File: src/rtl/fde_controller_if.sv
// ============================================================================
// Module   : fde_controller_if
// Brief    : Instruction-memory, register-file and status bundle for the
//            fetch-decode-execute sequencer.
// Revision : 1.0
// ============================================================================
`default_nettype none

interface fde_controller_if #(
  parameter int PC_W = 8
);
  logic            o_imem_req;
  logic [PC_W-1:0] o_imem_addr;
  logic            i_imem_valid;
  logic [15:0]     i_imem_data;
  logic [3:0]      o_read_reg1;
  logic [3:0]      o_read_reg2;
  logic [7:0]      i_read_data1;
  logic [7:0]      i_read_data2;
  logic            o_write_en;
  logic [3:0]      o_write_reg;
  logic [7:0]      o_write_data;
  logic            o_halted;
  logic            o_illegal;

  modport master (
    output o_imem_req, o_imem_addr,
    input  i_imem_valid, i_imem_data,
    output o_read_reg1, o_read_reg2,
    input  i_read_data1, i_read_data2,
    output o_write_en, o_write_reg, o_write_data,
    output o_halted, o_illegal
  );

  modport slave (
    input  o_imem_req, o_imem_addr,
    output i_imem_valid, i_imem_data,
    input  o_read_reg1, o_read_reg2,
    output i_read_data1, i_read_data2,
    input  o_write_en, o_write_reg, o_write_data,
    input  o_halted, o_illegal
  );
endinterface

`default_nettype wire

File: src/rtl/fde_controller.sv
// ============================================================================
// Module   : fde_controller
// Brief    : Fetch-decode-execute sequencer for an 8-bit, 16-register core.
//            Define FDE_CTRL_ILLEGAL_TRAP_EN to trap opcodes A-E into HALT.
// Revision : 1.0
// ============================================================================
`default_nettype none

module fde_controller #(
  parameter int PC_W = 8
) (
  input  wire logic        i_clk,
  input  wire logic        i_reset,
  fde_controller_if.master bus
);

  typedef enum logic [2:0] {
    S_FETCH  = 3'd0,
    S_DECODE = 3'd1,
    S_EXEC   = 3'd2,
    S_WB     = 3'd3,
    S_HALT   = 3'd4
  } state_t;

  localparam logic [3:0] c_op_nop  = 4'h0;
  localparam logic [3:0] c_op_add  = 4'h1;
  localparam logic [3:0] c_op_sub  = 4'h2;
  localparam logic [3:0] c_op_and  = 4'h3;
  localparam logic [3:0] c_op_or   = 4'h4;
  localparam logic [3:0] c_op_xor  = 4'h5;
  localparam logic [3:0] c_op_ldi  = 4'h6;
  localparam logic [3:0] c_op_addi = 4'h7;
  localparam logic [3:0] c_op_jmp  = 4'h8;
  localparam logic [3:0] c_op_jz   = 4'h9;
  localparam logic [3:0] c_op_halt = 4'hF;

  state_t          state_q, state_d;
  logic [PC_W-1:0] pc_q, pc_d;
  logic [15:0]     ir_q, ir_d;
  logic            imem_req_q, imem_req_d;
  logic [3:0]      read_reg1_q, read_reg1_d;
  logic [3:0]      read_reg2_q, read_reg2_d;
  logic            write_en_q, write_en_d;
  logic [3:0]      write_reg_q, write_reg_d;
  logic [7:0]      write_data_q, write_data_d;
  logic            halted_q, halted_d;
`ifdef FDE_CTRL_ILLEGAL_TRAP_EN
  logic            illegal_q, illegal_d;
`endif

  logic [3:0]      w_op;
  logic [PC_W-1:0] w_pc_inc;
  logic [PC_W-1:0] w_pc_imm;
  logic [7:0]      w_alu;
  logic            w_alu_op;

  assign w_op     = ir_q[15:12];
  assign w_pc_inc = pc_q + PC_W'(1);
  assign w_pc_imm = PC_W'(ir_q[7:0]);

  always_comb begin
    w_alu    = 8'h00;
    w_alu_op = 1'b1;
    case (w_op)
      c_op_add:  w_alu = bus.i_read_data1 + bus.i_read_data2;
      c_op_sub:  w_alu = bus.i_read_data1 - bus.i_read_data2;
      c_op_and:  w_alu = bus.i_read_data1 & bus.i_read_data2;
      c_op_or:   w_alu = bus.i_read_data1 | bus.i_read_data2;
      c_op_xor:  w_alu = bus.i_read_data1 ^ bus.i_read_data2;
      c_op_ldi:  w_alu = ir_q[7:0];
      c_op_addi: w_alu = bus.i_read_data1 + {4'h0, ir_q[3:0]};
      default:   w_alu_op = 1'b0;
    endcase
  end

  always_comb begin
    state_d      = state_q;
    pc_d         = pc_q;
    ir_d         = ir_q;
    imem_req_d   = imem_req_q;
    read_reg1_d  = read_reg1_q;
    read_reg2_d  = read_reg2_q;
    write_en_d   = 1'b0;
    write_reg_d  = write_reg_q;
    write_data_d = write_data_q;
    halted_d     = halted_q;
`ifdef FDE_CTRL_ILLEGAL_TRAP_EN
    illegal_d    = illegal_q;
`endif
    case (state_q)
      S_FETCH: begin
        // Request drops for one cycle after reset; valid is ignored until it is up.
        if (!imem_req_q) begin
          imem_req_d = 1'b1;
        end else if (bus.i_imem_valid) begin
          ir_d        = bus.i_imem_data;
          imem_req_d  = 1'b0;
          read_reg1_d = (bus.i_imem_data[15:12] == c_op_jz) ? bus.i_imem_data[11:8]
                                                            : bus.i_imem_data[7:4];
          read_reg2_d = bus.i_imem_data[3:0];
          state_d     = S_DECODE;
        end
      end
      S_DECODE: state_d = S_EXEC;
      S_EXEC: begin
        if (w_alu_op) begin
          write_data_d = w_alu;
          write_reg_d  = ir_q[11:8];
          write_en_d   = 1'b1;
          state_d      = S_WB;
        end else begin
          state_d    = S_FETCH;
          imem_req_d = 1'b1;
          pc_d       = w_pc_inc;
          case (w_op)
            c_op_jmp: pc_d = w_pc_imm;
            c_op_jz:  pc_d = (bus.i_read_data1 == 8'h00) ? w_pc_imm : w_pc_inc;
            c_op_halt: begin
              pc_d       = pc_q;
              imem_req_d = 1'b0;
              halted_d   = 1'b1;
              state_d    = S_HALT;
            end
            c_op_nop: pc_d = w_pc_inc;
            default: begin
`ifdef FDE_CTRL_ILLEGAL_TRAP_EN
              pc_d       = pc_q;
              imem_req_d = 1'b0;
              halted_d   = 1'b1;
              illegal_d  = 1'b1;
              state_d    = S_HALT;
`else
              pc_d       = w_pc_inc;
`endif
            end
          endcase
        end
      end
      S_WB: begin
        pc_d       = w_pc_inc;
        imem_req_d = 1'b1;
        state_d    = S_FETCH;
      end
      S_HALT:  state_d = S_HALT;
      default: state_d = S_FETCH;
    endcase
  end

  always_ff @(posedge i_clk) begin
    if (i_reset) begin
      state_q      <= S_FETCH;
      pc_q         <= '0;
      ir_q         <= '0;
      imem_req_q   <= 1'b0;
      read_reg1_q  <= '0;
      read_reg2_q  <= '0;
      write_en_q   <= 1'b0;
      write_reg_q  <= '0;
      write_data_q <= '0;
      halted_q     <= 1'b0;
`ifdef FDE_CTRL_ILLEGAL_TRAP_EN
      illegal_q    <= 1'b0;
`endif
    end else begin
      state_q      <= state_d;
      pc_q         <= pc_d;
      ir_q         <= ir_d;
      imem_req_q   <= imem_req_d;
      read_reg1_q  <= read_reg1_d;
      read_reg2_q  <= read_reg2_d;
      write_en_q   <= write_en_d;
      write_reg_q  <= write_reg_d;
      write_data_q <= write_data_d;
      halted_q     <= halted_d;
`ifdef FDE_CTRL_ILLEGAL_TRAP_EN
      illegal_q    <= illegal_d;
`endif
    end
  end

  assign bus.o_imem_req   = imem_req_q;
  assign bus.o_imem_addr  = pc_q;
  assign bus.o_read_reg1  = read_reg1_q;
  assign bus.o_read_reg2  = read_reg2_q;
  // A reset arriving during WB must cancel the write already in flight.
  assign bus.o_write_en   = write_en_q & ~i_reset;
  assign bus.o_write_reg  = write_reg_q;
  assign bus.o_write_data = write_data_q;
  assign bus.o_halted     = halted_q;
`ifdef FDE_CTRL_ILLEGAL_TRAP_EN
  assign bus.o_illegal    = illegal_q;
`else
  assign bus.o_illegal    = 1'b0;
`endif

endmodule

`default_nettype wire

File: src/flat_wrapper.sv
// flat-port wrapper written by rule: the top's interface ports become plain ports
module fde_controller_flat 
#(
  parameter int PC_W = 8
)
  (i_clk, i_reset, bus_o_imem_req, bus_o_imem_addr, bus_i_imem_valid, bus_i_imem_data, bus_o_read_reg1, bus_o_read_reg2, bus_i_read_data1, bus_i_read_data2, bus_o_write_en, bus_o_write_reg, bus_o_write_data, bus_o_halted, bus_o_illegal);
  fde_controller_if #(.PC_W(PC_W)) bus_i ();
  input  wire logic i_clk;
  input  wire logic i_reset;
  output wire logic [$bits(bus_i.o_imem_req)-1:0] bus_o_imem_req;
  output wire logic [$bits(bus_i.o_imem_addr)-1:0] bus_o_imem_addr;
  input wire logic [$bits(bus_i.i_imem_valid)-1:0] bus_i_imem_valid;
  input wire logic [$bits(bus_i.i_imem_data)-1:0] bus_i_imem_data;
  output wire logic [$bits(bus_i.o_read_reg1)-1:0] bus_o_read_reg1;
  output wire logic [$bits(bus_i.o_read_reg2)-1:0] bus_o_read_reg2;
  input wire logic [$bits(bus_i.i_read_data1)-1:0] bus_i_read_data1;
  input wire logic [$bits(bus_i.i_read_data2)-1:0] bus_i_read_data2;
  output wire logic [$bits(bus_i.o_write_en)-1:0] bus_o_write_en;
  output wire logic [$bits(bus_i.o_write_reg)-1:0] bus_o_write_reg;
  output wire logic [$bits(bus_i.o_write_data)-1:0] bus_o_write_data;
  output wire logic [$bits(bus_i.o_halted)-1:0] bus_o_halted;
  output wire logic [$bits(bus_i.o_illegal)-1:0] bus_o_illegal;
  assign bus_o_imem_req = bus_i.o_imem_req;
  assign bus_o_imem_addr = bus_i.o_imem_addr;
  assign bus_i.i_imem_valid = bus_i_imem_valid;
  assign bus_i.i_imem_data = bus_i_imem_data;
  assign bus_o_read_reg1 = bus_i.o_read_reg1;
  assign bus_o_read_reg2 = bus_i.o_read_reg2;
  assign bus_i.i_read_data1 = bus_i_read_data1;
  assign bus_i.i_read_data2 = bus_i_read_data2;
  assign bus_o_write_en = bus_i.o_write_en;
  assign bus_o_write_reg = bus_i.o_write_reg;
  assign bus_o_write_data = bus_i.o_write_data;
  assign bus_o_halted = bus_i.o_halted;
  assign bus_o_illegal = bus_i.o_illegal;
  fde_controller #(.PC_W(PC_W)) u_core (.i_clk(i_clk), .i_reset(i_reset), .bus(bus_i));
endmodule
File: config.mk
export PLATFORM = asap7
export DESIGN_NAME = fde_controller_flat
export DESIGN_NICKNAME = d
export VERILOG_FILES = /design/src/rtl/fde_controller_if.sv /design/src/rtl/fde_controller.sv /design/src/flat_wrapper.sv
export SDC_FILE = /design/constraint.sdc
export NUM_CORES = 1
export LEC_CHECK = 0
export BUFFER_PORTS_ARGS = -buffer_cell BUFx4_ASAP7_75t_R
export CAP_MARGIN = 0
export CORE_MARGIN = 2
export CORE_UTILIZATION = 40
export CORNER = BC
export CTS_CLUSTER_SIZE = 16
export DETAILED_ROUTE_END_ITERATION = 10
export GPL_TIMING_DRIVEN = 0
export PLACE_DENSITY_LB_ADDON = 0.3
export SKIP_LAST_GASP = 1
export SYNTH_ARGS = -nofsm -noshare
export SYNTH_HDL_FRONTEND = slang
export SYNTH_SLANG_ARGS = --single-unit
export TNS_END_PERCENT = 30
File: constraint.sdc
# times in ps, capacitances in fF
create_clock -name i_clk -period 330 [get_ports i_clk]
set_input_delay 33 -clock i_clk [delete_from_list [all_inputs] [get_ports i_clk]]
set_output_delay 33 -clock i_clk [all_outputs]
set_load 1 [all_outputs]
==> metrics <==
result of the run finished, final reports clean; register name with the most flops u_core.ir_q; Most used DFF post-synth DFFHQNx1; actual slew at the worst max-slew pin around 63 ps; most frequent cells in the layout BUFx4, INVx1, DFFHQNx1; leading post-synthesis cells by cell area DFFHQNx1, OA211x2, AO21x1, INVx1, BUFx2; number of buffers created by CTS 5; most common cell after layout, fill and taps aside BUFx4; clock latency reported for the late side of the worst-skew pair 43 ps; Pwr Total 0.588 mW; data required time at the worst endpoint between 300 and 400 ps; Critical Path AT ~350 ps; count of final setup violators 0; port buffer count 60; worst-path fanout max 9; Synth area leader DFFHQNx1; row count 39; post-route M2 wirelength 457 microns; power share of the clock group 0.297; Max Root-Sink Buffers 2; proportion of layout cells with a drive suffix above 1 0.443; final critical-path share of the clock period 0.965; cell at the root of the clock tree BUFx4; Total Neg Setup Slack 0 ps; Final nets about 500; Routability Congestion between 0.5 and 0.6; number of global-route vias before repair about 3,400; routed wl M3 between 500 and 600 microns; area of the die 218 sq um; post-synthesis cell count between 300 and 400; total number of clock tree sinks 46; Net Count, Synth approximately 430; # DRC 0; reg-to-reg startpoint u_core.ir_q[15]$_SDFFE_PP0P_; mean area per synthesized cell approximately 0.12 sq um; number of synthesized register bits 46; number of hold violations in the final report 0; final worst hold slack around 8.3 ps; largest family of logic cells by synthesized area compound AO/OA/AOI/OAI gates; Antenna Cells 0; reg-to-reg setup timing slack ~12 ps; maximum number of pins on one net before global-route repair 16; reg-to-reg critical path endpoint u_core.bus.o_write_data[5]$_SDFFE_PP0P_; vias post-DR approximately 3,800; Hold EP u_core.bus.o_write_data[0]$_SDFFE_PP0P_; max reg flops 13; I/O pin count 67; post-synthesis share of cell area spent on full adders, half adders and majority gates 0.0230; via count normalized by instance count 7.04; count of unique library cells instantiated by Yosys 39; H-tree depth 2; fraction of power consumed by combinational cells 0.310; Net Sw Power about 0.17 mW; sequential fraction of the synthesis area 0.290; highest clock rate ~3100 MHz; GRT Resource Usage Total 0.0626; synth-to-layout area growth 22.3%; basic-gate share of the synthesized area counting and, or, nand and nor cells 0.203; crit path setup slack, layout around 12 ps; setup repair after global routing missed its margin false; CP Launch Type flip-flop; Post-Route Utilization 0.503; post-synthesis cell area about 46 sq um; residual antenna-violating net count after detailed routing 0; portion of total power attributed to sequential cells 0.393; total wire length after detailed routing between 1000 and 1500 microns; die extent in x about 15 microns; area fraction in compound gates after synthesis 0.318; Max Clock Skew approximately 3 ps; Min-Delay Path Class input pin to flip-flop; path type of the worst setup path flip-flop to flip-flop; die extent in y between 10 and 15 microns; leakage power between 30 and 40 nW; Critical Path End Type flip-flop; count of hold buffers inserted by post-cts repair 0; setup slack at placement -9.37 ps; CORE AREA 113 sq um; post-route minimum period around 320 ps; Switching Fraction 0.283; DRT Pass-1 Iters 4; start point of the worst min-delay path i_reset; count of cells along the worst register-to-register path 15; violation count after the first detailed-route iteration 98; Post-synth ARST share 0; maximum VDD drop between 5 and 6 mV; internal power 0.422 mW; Max-slew headroom 0.804; global route total overflow 0; routed wire length on M4 131 microns; Max Slew Vio Count 0; starting density of the core 0.411; TritonCTS clock tree built; first-pass GRT wire length approximately 1800 microns; share of the synthesized area in the top cell type 0.290; Max Cap Viol 0; Min-Delay Path Depth 2; xor and xnor fraction of the mapped netlist area 0.0485; average routed wire per standard cell 2.10 microns; post-detail-place hpwl around 900 microns; total number of yosys warnings 1; Clk pin slew, worst setup/hold paths approximately 21 ps; pwr/cell area 10,400 mW/mm^2
[logic make-up (layout without fill, tap and decap cells)]
kind of cell    after synthesis  count (layout)
flops                        46              46
fa+ha+maj                     7               7
other cells                   1               1
xor+xnor                     14              14
buf+inv                      96             169
compound gates              131             131
simple gates                 99              99
[metal layers]
metal | vias up | part of all wire | track usage
M1 | 1514 | - | -
M5 | 0 | 0.032 | 0.0109
M2 | 2046 | 0.40 | 0.150
M4 | 38 | 0.11 | 0.0253
M3 | 239 | 0.45 | 0.118
M6 | 0 | 0 | 0
M7 | - | 0 | 0
[per-stage QoR]
stage                     instance area (sq um)  cells
after floorplan                            46.3    394
after global placement                     54.7    532
after detailed placement                   54.7    532
after CTS                                  56.2    542
after global routing                       56.6    545
final                                      56.6    545
[cell type report]
type                    instances  area, sq um
fillers                       630         56.0
repair buffers                 65         6.56
well taps                      78         2.27
flip-flops and latches         46         13.4
tie cells                       1       0.0437
plain buffers                  31         2.61
multi-input cells             251         27.5
clock buffers                   7         1.18
inverters                      65         2.86
clock inverters                 1        0.102
[cells in the mapped netlist, types with 2 or more instances]
library cell and count:
INVx1 65, DFFHQNx1 46, AO21x1 40, OA211x2 40, BUFx2 25, OR3x1 20
AND2x2 17, NAND2x1 13, AO32x1 12, OA21x2 12, NOR2x1 10, AND3x1 9
OR4x1 8, XNOR2x2 8, OR2x2 7, AND4x1 6, OAI21x1 6, XOR2x2 6
AO22x1 5, MAJx2 5, AOI21x1 4, AO221x1 3, AOI211x1 3, BUFx6f 3
NAND3x1 3, NOR3x1 3, BUFx3 2, FAx1 2
[power groups by stage]
stage / combinational (mW) / sequential [mW] / clock (mW)
2_1_floorplan: 0.137 / 0.238 / 0
3_3_place_gp: 0.177 / 0.239 / 0
3_5_place_dp: 0.178 / 0.239 / 0
4_1_cts: 0.180 / 0.231 / 0.176
5_1_grt: 0.190 / 0.232 / 0.182
6_report: 0.182 / 0.231 / 0.175
[how the worst max path moves through the flow]
| stage | startpoint | end | cells past startpoint |
|---|---|---|---|
| 2_1_floorplan | u_core.ir_q[13]$_SDFFE_PP0P_ | u_core.bus.o_write_data[5]$_SDFFE_PP0P_ | 14 |
| 3_3_place_gp | u_core.ir_q[13]$_SDFFE_PP0P_ | u_core.bus.o_write_data[5]$_SDFFE_PP0P_ | 14 |
| 3_5_place_dp | u_core.ir_q[13]$_SDFFE_PP0P_ | u_core.bus.o_write_data[5]$_SDFFE_PP0P_ | 14 |
| 4_1_cts | u_core.ir_q[13]$_SDFFE_PP0P_ | u_core.bus.o_write_data[5]$_SDFFE_PP0P_ | 15 |
| 5_1_grt | u_core.ir_q[15]$_SDFFE_PP0P_ | u_core.bus.o_write_data[5]$_SDFFE_PP0P_ | 15 |
| 6_report | u_core.ir_q[15]$_SDFFE_PP0P_ | u_core.bus.o_write_data[5]$_SDFFE_PP0P_ | 15 |
[critical path: stages (launching register included)]
cell	delay [ps]
DFFHQNx1	40
BUFx6f	18
AND2x2	18
AND3x1	13
BUFx3	18
AO32x1	25
AO21x1	19
FAx1	16
INVx1	15
FAx1	22
INVx1	12
MAJx2	23
MAJx2	22
XNOR2x2	20
OAI21x1	8
OA211x2	21
[timing repair]
item	in CTS	in global routing
endpoints found under the setup margin	2	2
setup buffers	2	3
gates resized for setup	1	3
cloned	0	0
pin swaps	0	2
Power figures use the tool's default switching activity.
